--- src/rtl/segment_ring_spinner.sv ---
// segment_ring_spinner: ring animator for a circular group of display segments.
// A head position walks the ring at a programmable step period, either rotating
// with wrap-around or bouncing between the two ends, and can be paused with ena.
// Optional feature macro: SPINNER_TAIL_EN adds up to three lit trailing
// positions behind the head. Without it the tail_i port is ignored and ring_o
// is strictly one-hot at the head.
module segment_ring_spinner #(
  parameter int unsigned RING_LEN = 6,
  parameter int unsigned DIV_W    = 8
) (
  input  logic                        clk,
  input  logic                        rst_n,
  input  logic                        ena,
  input  logic                        dir_i,
  input  logic                        mode_i,
  input  logic [DIV_W-1:0]            speed_i,
  input  logic [1:0]                  tail_i,
  output logic [RING_LEN-1:0]         ring_o,
  output logic [$clog2(RING_LEN)-1:0] pos_o,
  output logic                        step_o
);

  localparam int unsigned PW   = $clog2(RING_LEN);
  localparam logic [PW-1:0] LAST = PW'(RING_LEN - 1);

  typedef enum logic {
    FWD = 1'b0,
    REV = 1'b1
  } dir_t;

  logic [PW-1:0]    pos;
  logic [PW-1:0]    pos_inc;
  logic [PW-1:0]    pos_dec;
  logic [PW-1:0]    pos_nxt;
  logic [DIV_W-1:0] cnt;
  dir_t             bdir;
  dir_t             bdir_nxt;
  logic             step;

  // A step fires when the prescaler has reached (or been overtaken by) the period.
  assign step = ena && (cnt >= speed_i);

  // Neighbour positions with wrap-around at either end of the ring.
  assign pos_inc = (pos == LAST) ? '0 : pos + PW'(1);
  assign pos_dec = (pos == '0) ? LAST : pos - PW'(1);

  // Head position and bounce direction that a step would produce.
  always_comb begin
    pos_nxt  = pos;
    bdir_nxt = bdir;
    if (!mode_i) begin
      pos_nxt = dir_i ? pos_dec : pos_inc;
    end else if (bdir == FWD) begin
      if (pos == LAST) begin
        pos_nxt  = pos_dec;
        bdir_nxt = REV;
      end else begin
        pos_nxt = pos_inc;
      end
    end else begin
      if (pos == '0) begin
        pos_nxt  = pos_inc;
        bdir_nxt = FWD;
      end else begin
        pos_nxt = pos_dec;
      end
    end
  end

  // Prescaler, head, bounce direction and step pulse registers.
  always_ff @(posedge clk or negedge rst_n) begin
    if (!rst_n) begin
      pos    <= '0;
      cnt    <= '0;
      bdir   <= FWD;
      step_o <= 1'b0;
    end else begin
      step_o <= step;
      if (ena) begin
        if (step) begin
          cnt <= '0;
          pos <= pos_nxt;
        end else begin
          cnt <= cnt + DIV_W'(1);
        end
        // Rotate mode keeps bdir tracking dir_i so bounce resumes the same way.
        if (!mode_i) begin
          bdir <= dir_t'(dir_i);
        end else if (step) begin
          bdir <= bdir_nxt;
        end
      end
    end
  end

  assign pos_o = pos;

`ifdef SPINNER_TAIL_EN

  localparam int unsigned MAX_TAIL = (RING_LEN - 1 > 3) ? 3 : RING_LEN - 1;
  localparam int          RL       = int'(RING_LEN);

  logic [1:0] tail_q;
  logic [1:0] tail_ld;
  logic       trav_rev;

  // Tail length cannot exceed the number of non-head positions.
  assign tail_ld = (32'(tail_i) > MAX_TAIL) ? 2'(MAX_TAIL) : tail_i;

  // Tail length only changes together with a head move.
  always_ff @(posedge clk or negedge rst_n) begin
    if (!rst_n) begin
      tail_q <= '0;
    end else if (step) begin
      tail_q <= tail_ld;
    end
  end

  // The tail trails opposite the direction of travel.
  assign trav_rev = mode_i ? (bdir == REV) : dir_i;

  // Head plus tail decode; rotate wraps the tail, bounce clips it at the ends.
  always_comb begin
    int idx;
    idx         = 0;
    ring_o      = '0;
    ring_o[pos] = 1'b1;
    for (int k = 1; k <= 3; k++) begin
      if (k <= int'(tail_q)) begin
        idx = trav_rev ? (int'(pos) + k) : (int'(pos) - k);
        if (!mode_i) begin
          if (idx < 0) begin
            idx = idx + RL;
          end else if (idx >= RL) begin
            idx = idx - RL;
          end
          ring_o[PW'(idx)] = 1'b1;
        end else if ((idx >= 0) && (idx < RL)) begin
          ring_o[PW'(idx)] = 1'b1;
        end
      end
    end
  end

`else

  logic unused_tail;

  // Tail input has no effect in this build.
  assign unused_tail = ^tail_i;

  // Strictly one-hot head decode.
  assign ring_o = RING_LEN'(1) << pos;

`endif

endmodule

--- config.mk ---
export PLATFORM = asap7
export DESIGN_NAME = segment_ring_spinner
export DESIGN_NICKNAME = d
export VERILOG_FILES = /design/src/rtl/segment_ring_spinner.sv
export SDC_FILE = /design/constraint.sdc
export NUM_CORES = 1
export LEC_CHECK = 0
export BUFFER_PORTS_ARGS = -buffer_cell BUFx3_ASAP7_75t_R
export CAP_MARGIN = 20
export CORE_ASPECT_RATIO = 1.1
export CORE_MARGIN = 1.2
export CORE_UTILIZATION = 45
export CORNER = BC
export CTS_BUF_LIST = BUFx2_ASAP7_75t_R
export CTS_CLUSTER_DIAMETER = 50
export DETAILED_ROUTE_END_ITERATION = 16
export PLACE_DENSITY = 0.72
export RECOVER_POWER = 50
export SLEW_MARGIN = 20
export SYNTH_ARGS = -nofsm -noshare
export SYNTH_HDL_FRONTEND = slang
export SYNTH_SLANG_ARGS = --single-unit
--- constraint.sdc ---
# times in ps, capacitances in fF
create_clock -name clk -period 200 [get_ports clk]
set_input_delay 60 -clock clk [delete_from_list [all_inputs] [get_ports clk]]
set_output_delay 60 -clock clk [all_outputs]
set_load 5 [all_outputs]
# Word level (Yosys, flattened, before mapping)
# Index checks and enable logic that the tools add are counted.
[word_totals] register_bits=13 input_bits=15
[classes] addsub=3 order_cmp=1 n_eq_ne=2 shifts=1 muxes=13 n_reduce_logical=4
[op_table] cell="$mux W3" count=7
[op_table] cell="$add A8 B1 Y8 const B" count=1
[op_table] cell="$ge A8 B8 Y1" count=1
[op_table] cell="$mux W8" count=1
[op_table] cell="$shl A1 B3 Y6 const A" count=1
[op_table] cell="$mux W1" count=5
[op_table] cell="$reduce_and A2 Y1" count=2
[op_table] cell="$add A3 B1 Y3 const B" count=1
[op_table] cell="$eq A3 B3 Y1 const B" count=1
[op_table] cell="$logic_not A3 Y1" count=1
[op_table] cell="$sub A3 B1 Y3 const B" count=1
[op_table] cell="$ne A2 B1 Y1 const B" count=1
[op_table] cell="$logic_and A1 B1 Y1" count=1

# Longest topological paths before layout
# Gate-level depths: netlist (run 1).
[logic_depth] ltp_word=5 ltp_mapped=7 depth_no_buf=6

# Least setup slack after synthesis (run 1)
# OpenSTA, ideal clock, no wires.
[synth_path] path_type="input port to flip-flop" start="in ena" end="reg cnt[6]" setup_ps=14.6 arrival_ps=196.5 path_slack_ps=-11.1 stages=7 path_buffers=1 path_cell_list="BUFx6f -> INVx3 -> OR4x1 -> OR3x1 -> OR2x2 -> XOR2x2 -> AND2x2"
[synth_between] elab_chain_len=2
[synth_lines] item="start: declaration" line_no="13" text="input logic ena,"
[synth_lines] item="$logic_and A1 B1 Y1" line_no="41" text="assign step = ena && (cnt >= speed_i);"
[synth_lines] item="$mux W8" line_no="80" text="if (step) begin"
[synth_lines] item="end signal: assignment" line_no="84" text="cnt <= cnt + DIV_W'(1);"
[synth_lines] item="end: declaration" line_no="35" text="logic [DIV_W-1:0] cnt;"
# Several ways; a longest one is shown, not always the timed one.
# A chain may end at the register's enable or synchronous reset.

# Worst setup path in the final report (run 1)
[layout_path] start="reg pos[0], in the netlist pos_o[0]" end="out ring_o[2]"
[layout_between] elab_chain_len=1
[layout_lines] item="start: declaration" line_no="31" text="logic [PW-1:0] pos;"
[layout_lines] item="start signal: assignment" line_no="82" text="pos <= pos_nxt;"
[layout_lines] item="$shl A1 B3 Y6" line_no="153" text="assign ring_o = RING_LEN'(1) << pos;"
[layout_lines] item="end: declaration" line_no="18" text="output logic [RING_LEN-1:0] ring_o,"
# No other way between the ends.

==> out/summary.txt, run 1 <==
run status: finished with violations
violated checks: negative setup slack
DR WL/cell: 1.25 um
most frequent cells in the layout: BUFx3 (42), DFFASRHQNx1 (13), TIEHIx1 (13)
DRC viols: 0
Avg Cell Area, Syn: 0.134 um^2
unrepaired setup endpoints after global routing: true
final setup fails: 5
Die Ht: 8.24 um
global route overflow: 0
largest net degree at the start of global routing: 14
TritonCTS clock tree: built
Critical Path RT: 140 ps
worst skew pair latency: 30 ps
area grow syn2layout: 40.4%
synth unique cells: 30
top-area cell type share of the netlist area: 35.3%
area leader, netlist: DFFASRHQNx1
Yosys reg bits: 13
clk sinks: 13
Max FO, Critical Path: 6
Ys Warns: 1
Cell Int Power: 0.000414 W
Area contributors post-synth: DFFASRHQNx1 (35%), AND3x1 (5.6%), OAI21x1 (4.2%)
Placed Instances: 193
commonest non-fill, non-tap cell in the layout: BUFx3
most used cell, CP: BUFx3
Starting DRT DRC Count: 31
CP Capture Type: primary output
Slowest-stage cell, CP: DFFASRHQNx1
CTS Hold Bufs: 0
Final Hold Viols: 0
IO Port Bufs: 22
Non-Filler Instances: 202
pre-CTS setup slack: -8.95 ps
Power Density: 36300 nW/um^2
area of the multi-input gates: 7.86 um^2
Vias: 1108
ant diodes: 0
DRT antenna net count: 0
maximum vdd drop: 0.0158 V
Max-slew headroom: 86.5%
Rows: 21
share of layout cells above drive strength 1: 48.8%
Num CTS Buffers: 3
Slew Viols, Final: 0
Seq pwr share: 25.8%
Die ar.: 63.6 um^2
CTS H-tree depth: 1
Startpoint Class: flop
cell count after synthesis: 104
Hold WC Path Type: primary input to asynchronous set/reset pin
fmax: 4910 MHz
RD Place Congestion: 0.471
Worst Skew: 1.75 ps
Total Negative Setup Slacks: -13.9 ps
PnR worst setup slack: -3.54 ps
maxcap violations: 0
register area share after synthesis: 35.3%
Starting Density: 47.0%
cell area after synthesis: 14.0 um^2
Sw Ratio: 41.8%
first-pass GRT wire length: 436 um
CP Class: flop to primary output
Total Routed Length: 253 um
Nets: 176
vias in the first global route: 1114
Sw Pwr: 0.000298 W
Core Area: 29.7 um^2
fin crit share: 102%
HPWL after DPL: 212 um
I/O pins: 25
first drt pass iteration count: 2
fill count: 180
register area: 4.93 um^2
minimum clock period after layout: 204 ps
vias per cell: 5.49
slowest cell delay on critical path: 54 ps
Die X-Extent: 7.71 um
Total GRT Usage: 5.22%
Power Total: 0.000712 W
Slew @ Worst Pin: 43.2 ps
CTS max path bufs: 2
clock network fraction of total power: 8.0%
CP arrival: 144 ps
combinational power share: 66.2%
worst-path cell chain: BUFx3, AND3x1, BUFx3
clk slew on worst S/H paths: 17 ps
clock root cell: BUFx2
P_leak: 11.3 nW
-- stage by stage --
stage | cell area, um^2 | utilization (%) | hold WS (ps)
floorplan | 14.6 | - | 43.1
global placement | 18.8 | 63.2 | 45.9
detailed placement | 18.8 | 63.2 | 46.4
CTS | 19.4 | 65.2 | 25.2
global route | 19.6 | 66.0 | 30.2
finish | 19.6 | 66.0 | 30.1
-- repair_timing --
action | 4_1_cts | 5_1_grt
setup endpoints to repair | 6 | 7
setup buffers | 2 | 3
resized for setup | 1 | 0
cloned | 0 | 0
pin swaps | 2 | 0
-- path summary, 6_finish.rpt --
check                                     startpoint              endpoint  slack [ps]  depth (start not counted)
worst max-delay path            pos_o[0]$_DFFE_PN0P_             ring_o[2]          -4                          3
worst min-delay path                           rst_n  pos_o[2]$_DFFE_PN0P_          30                          1
worst max register to register    cnt[6]$_DFFE_PN0P_  pos_o[2]$_DFFE_PN0P_          10                          6
worst min register to register      bdir$_DFFE_PN0P_      bdir$_DFFE_PN0P_          47                          1
max in group asynchronous                      rst_n    cnt[3]$_DFFE_PN0P_         158                          1
min in group clk                    bdir$_DFFE_PN0P_      bdir$_DFFE_PN0P_          47                          1
-- final cells by class --
class,instances,share of cell area [%]
clock buffers,4,1.49
inverters,13,3.57
multi-input cells,72,40.1
flip-flops and latches,13,25.1
well taps,42,6.25
tie cells,13,2.90
repair buffers,45,20.6
-- power groups by stage --
stage               Sequential (W)  Clock (W)  Combinational, W
floorplan                 0.000185          0          0.000318
global placement          0.000193          0          0.000425
detailed placement        0.000193          0          0.000430
CTS                       0.000184  0.0000580          0.000458
global route              0.000187  0.0000615          0.000493
finish                    0.000184  0.0000571          0.000471
-- routing by layer --
| metal | GRT usage (%) | part of all wire (%) | routed length, um |
|---|---|---|---|
| M5 | 2.72 | 4.7 | 12 |
| M2 | 10.4 | 36 | 91 |
| M7 | 0 | 0 | 0 |
| M6 | 0 | 0 | 0 |
| M4 | 1.90 | 9.9 | 25 |
| M3 | 10.6 | 49 | 124 |
-- synthesized netlist by cell type (all sizes together) --
| cell type | instances |
|---|---|
| MAJ | 2 |
| OAI21 | 5 |
| AND3 | 9 |
| AOI211 | 3 |
| AO21 | 5 |
| AND4 | 1 |
| DFFASRHQN | 13 |
| OA21 | 5 |
| OA211 | 4 |
| TIEHI | 1 |
| AO22 | 1 |
| AOI21 | 2 |
| NAND2 | 6 |
| OAI22 | 1 |
| AND2 | 3 |
| NOR2 | 4 |
| OR2 | 4 |
| OA22 | 3 |
| OR4 | 3 |
| BUF | 5 |
| XOR2 | 1 |
| INV | 13 |
| XNOR2 | 4 |
| OR3 | 6 |
-- sequential cells by signal (all words and copies together) (netlist names) --
register,flops
cnt,8
pos_o,3
bdir,1
step_o,1
-- logic make-up after synthesis --
logic type,share of synthesized area (%)
and+or+nand+nor,23.0
AOI/OAI and AO/OA,24.9
buffers and inverters,8.56
DFF,35.3
xor gates and xnor gates,6.05
adders and majority gates,1.88
other,0.313
-- critical path, delay by kind of cell (launching register included) --
family	cells	cell delay, ps
flops	1	54
buf+inv	2	39
simple gates	1	19
No activity file was read; power rests on OpenSTA's default activity.
==> run 2: changes to the inputs <==
--- a/config.mk
+++ b/config.mk
@@ -8,3 +8,3 @@
 export BUFFER_PORTS_ARGS = -buffer_cell BUFx3_ASAP7_75t_R
-export CAP_MARGIN = 20
+export CAP_MARGIN = 0
 export CORE_ASPECT_RATIO = 1.1
==> constraint.sdc (replaced) <==
# times in ps, capacitances in fF
create_clock -name clk -period 200 [get_ports clk]
set_input_delay 10 -clock clk [delete_from_list [all_inputs] [get_ports clk]]
set_output_delay 10 -clock clk [all_outputs]
set_load 5 [all_outputs]
==> run 2 against run 1 <==
  * The flow now finishes without violations
  * Critical path type is now flop to flop
  * Sequential share of layout area is 1.6 points higher
  * First-iteration DRC count is 35% higher
  * Combinational power is 13% lower
  * Final area is 5.9% lower
  * Sequential power is 5% higher
  * Global-route usage is 0.30 points higher
  * Non-clock buffer count is 10 lower
  * Via count is 0.90% lower
  * Worst hold slack worse by 27 ps
  * Clock power is 4.6% higher
==> out/summary.txt, run 2 (synthesis results as in run 1) <==
run status: complete, no violations
CP Class: flop to flop
r2r setup slk: 4 ps
P_leak: 9.98 nW
Crit path max-delay family: simple AND/OR/NAND/NOR gates
HPWL after DPL: 209 um
Num CTS Buffers: 3
DRC viols: 0
CTS max path bufs: 2
most frequent cells in the layout: BUFx3 (29), DFFASRHQNx1 (13), TIEHIx1 (13)
DR WL/cell: 1.37 um
Startpoint Class: flop
vias per cell: 5.72
Total Routed Length: 263 um
Max FO, Critical Path: 6
Slew @ Worst Pin: 52.2 ps
final setup fails: 0
CTS Hold Bufs: 4
minimum clock period after layout: 196 ps
clock root cell: BUFx2
area grow syn2layout: 32.1%
share of layout cells above drive strength 1: 44.7%
RD Place Congestion: 0.473
Critical Path RT: 219 ps
Die X-Extent: 7.71 um
Nets: 166
Final Core Density: 62.2%
CP arrival: 215 ps
clk sinks: 13
CP Capture Type: flop
Max-slew headroom: 83.7%
Register-to-Register Path Depth: 5
Top reg by flops: cnt
TritonCTS clock tree: built
vias in the first global route: 1109
crit path buf inv count: 0
Starting Density: 47.0%
worst skew pair latency: 31 ps
post_cts resized: 0
Die Ht: 8.24 um
CP Launch Point: cnt[2]$_DFFE_PN0P_
I/O pins: 25
maximum vdd drop: 0.0160 V
Total Negative Setup Slacks: 0 ps
global route overflow: 0
CTS H-tree depth: 1
# Post-CTS Setup Buffers: 0
Total GRT Usage: 5.52%
fmax: 5100 MHz
Slowest-stage cell, CP: DFFASRHQNx1
Critical R2R Capture: cnt[6]$_DFFE_PN0P_
worst-path cell chain: OR4x1, OR3x1, OR2x2, XOR2x2, AND2x2
fin crit share: 98.0%
maxcap violations: 0
slowest cell delay on critical path: 56 ps
r2r startpoint: cnt[2]$_DFFE_PN0P_
Power Density: 35800 nW/um^2
ant diodes: 0
Die ar.: 63.6 um^2
Hold WC Path Type: primary input to asynchronous set/reset pin
IO Port Bufs: 22
first drt pass iteration count: 3
first-pass GRT wire length: 461 um
Vias: 1098
Worst Skew: 2.08 ps
DRT antenna net count: 0
Starting DRT DRC Count: 42
clk slew on worst S/H paths: 18 ps
largest net degree at the start of global routing: 14
Slew Viols, Final: 0
number of flip-flops in the largest register: 8
unrepaired setup endpoints after global routing: false
Core Area: 29.7 um^2
Final Hold Viols: 0
Rows: 21
commonest non-fill, non-tap cell in the layout: BUFx3
Power Total: 0.000661 W
[run 2: worst max path at each step]
stage,to,slack [ps],depth (start not counted)
floorplan,pos_o[1]$_DFFE_PN0P_,0.07,7
detailed placement,cnt[6]$_DFFE_PN0P_,8,5
global route,cnt[6]$_DFFE_PN0P_,0.02,5
finish,cnt[6]$_DFFE_PN0P_,4,5
global placement,cnt[6]$_DFFE_PN0P_,8,5
CTS,cnt[6]$_DFFE_PN0P_,4,5
[run 2: stage by stage]
step                cells  worst slack [ps]  area, um^2  hold WS, ps
finish                192              3.97        18.5         3.01
global route          192            0.0158        18.5         3.28
CTS                   192              4.05        18.5         2.23
detailed placement    184              8.05        17.9         14.4
global placement      184              8.50        17.9         14.5
floorplan             116            0.0737        14.5        -6.90
[run 2: area by class of cell]
class | count | area, um^2
fill | 170 | 11.2
tie | 13 | 0.569
sequential | 13 | 4.93
tap | 42 | 1.22
timing repair buffer | 35 | 2.97
multi-input combinational | 72 | 7.80
clock buffer | 4 | 0.292
inverter | 13 | 0.671
[run 2: worst reg2reg max path: stages (launching register included)]
cell and delay, ps:
DFFASRHQNx1 56, OR4x1 37, OR3x1 28, OR2x2 22, XOR2x2 25, AND2x2 14
[run 2: routing by layer]
layer  wire, um  vias up  GRT usage (%)
M2           90      591           11.4
M1            -      431              -
M6            0        0              0
M5           15        0           2.46
M4           18       22           1.51
M7            0        -              0
M3          139       54           11.5
[run 2: where the power goes]
group          total [W]  switching, W  internal, W
Sequential      0.000193     0.0000493     0.000143
Combinational   0.000408      0.000207     0.000202
Clock          0.0000597     0.0000331    0.0000266
Total           0.000661      0.000289     0.000372
==> run 3: changes to the inputs <==
- CORE_MARGIN: 1.2 -> 1
==> run 3 against run 2 <==
  * Count of clock-buffer cells in the layout fell by 1
  * Critical path depth rose by 1
  * Maximum frequency rose by 0.17%
  * Critical path type unchanged
==> out/summary.txt, run 3 (synthesis results as in run 1) <==
Starting Density: 47.0%
Total Routed Length: 241 um
Top reg by flops: cnt
HPWL after DPL: 199 um
combinational power share: 61.5%
minimum clock period after layout: 196 ps
CP Launch Point: cnt[6]$_DFFE_PN0P_
vias per cell: 5.58
Final Hold Viols: 0
number of flip-flops in the largest register: 8
design area: 18.4 um^2
most frequent cells in the layout: BUFx3 (29), DFFASRHQNx1 (13), TIEHIx1 (13)
M3 WL: 128 um
Die ar.: 57.3 um^2
Nets: 166
commonest non-fill, non-tap cell in the layout: BUFx3
final setup fails: 0
first drt pass iteration count: 2
Rows: 21
largest net degree at the start of global routing: 14
Num CTS Buffers: 3
WL M4: 16 um
M2 WL: 86 um
Power Density: 35200 nW/um^2
Die Ht: 7.84 um
maxcap violations: 0
worst skew pair latency: 31 ps
share of layout cells above drive strength 1: 44.7%
unrepaired setup endpoints after global routing: false
Critical Path RT: 217 ps
maximum vdd drop: 0.0165 V
DRT antenna net count: 0
fmax: 5110 MHz
Core Area: 29.7 um^2
Starting DRT DRC Count: 23
clk sinks: 13
CTS max path bufs: 2
area grow syn2layout: 32.0%
DRC viols: 0
Cell Int Power: 0.000363 W
Hold WC Path Type: primary input to asynchronous set/reset pin
CTS H-tree depth: 1
Startpoint Class: flop
CP Capture Type: flop
fin crit share: 97.9%
Max-slew headroom: 83.6%
RD Place Congestion: 0.464
clock root cell: BUFx2
Max FO, Critical Path: 4
I/O pins: 25
Slew @ Worst Pin: 52.4 ps
Sw Ratio: 44.0%
r2r startpoint: cnt[6]$_DFFE_PN0P_
clock network fraction of total power: 8.5%
Post-DP Area: 17.8 um^2
global route overflow: 0
Total Negative Setup Slacks: 0 ps
IO Port Bufs: 22
Sw Pwr: 0.000286 W
CP arrival: 212 ps
Die X-Extent: 7.31 um
first-pass GRT wire length: 425 um
DR WL/cell: 1.26 um
ant diodes: 0
run status: complete, no violations
Total GRT Usage: 5.67%
Slew Viols, Final: 0
Worst Skew: 2.55 ps
CP Class: flop to flop
clk slew on worst S/H paths: 19 ps
Vias: 1072
P_leak: 9.98 nW
TritonCTS clock tree: built
Seq pwr share: 30.0%
vias in the first global route: 1079
run 3: layout make-up:
type,instances,area (um^2)
clock inverter,1,0.0583
multi-input combinational,72,7.80
clock buffer,3,0.219
fill,181,11.3
inverter,13,0.671
tie,13,0.569
sequential,13,4.93
tap,42,1.22
timing repair buffer,35,2.97
run 3: worst max-delay path: stages, from the launching register on:
cell         delay (ps)
DFFASRHQNx1          55
XNOR2x1              20
OR3x1                26
OR4x1                27
OA22x2               25
BUFx3                18
AOI21x1               9
run 3: stage by stage:
stage	hold slack, ps	power (W)	std cells	worst slack (ps)	util (%)
6_report	2.99	0.000649	192	4.30	62.1
5_1_grt	2.63	0.000673	192	0.560	62.1
4_1_cts	2.60	0.000653	192	5.37	62.2
3_5_place_dp	14.4	0.000596	183	9.11	60.0
3_3_place_gp	14.3	0.000593	183	9.98	60.0
2_1_floorplan	-6.90	0.000502	116	0.0737	-
run 3: metal layers:
metal | track usage [%] | share of wire [%]
M6 | 0 | 0
M2 | 11.5 | 36
M5 | 1.37 | 4.6
M7 | 0 | 0
M3 | 12.4 | 53
M4 | 2.33 | 6.6
run 3: repair_timing:
action	in CTS	in global routing
resized for setup	0	0
setup buffers	0	0
hold buffers	5	0
endpoints found under the setup margin	0	0
endpoints found under the hold margin	16	0
run 3: power by group through the flow:
stage	Sequential [W]	Combinational (W)	Clock, W
final	0.000195	0.000399	0.0000550
after detailed placement	0.000198	0.000398	0
after CTS	0.000195	0.000402	0.0000563
after floorplan	0.000185	0.000317	0
after global placement	0.000197	0.000396	0
after global routing	0.000198	0.000415	0.0000597
run 3: worst paths after layout:
check	cells after the start	endpoint	slack (ps)
max	6	pos_o[2]$_DFFE_PN0P_	4
min	3	cnt[1]$_DFFE_PN0P_	3
max reg2reg	6	pos_o[2]$_DFFE_PN0P_	4
min reg2reg	1	bdir$_DFFE_PN0P_	47
max in group asynchronous	3	pos_o[1]$_DFFE_PN0P_	185
min in group clk	4	bdir$_DFFE_PN0P_	8
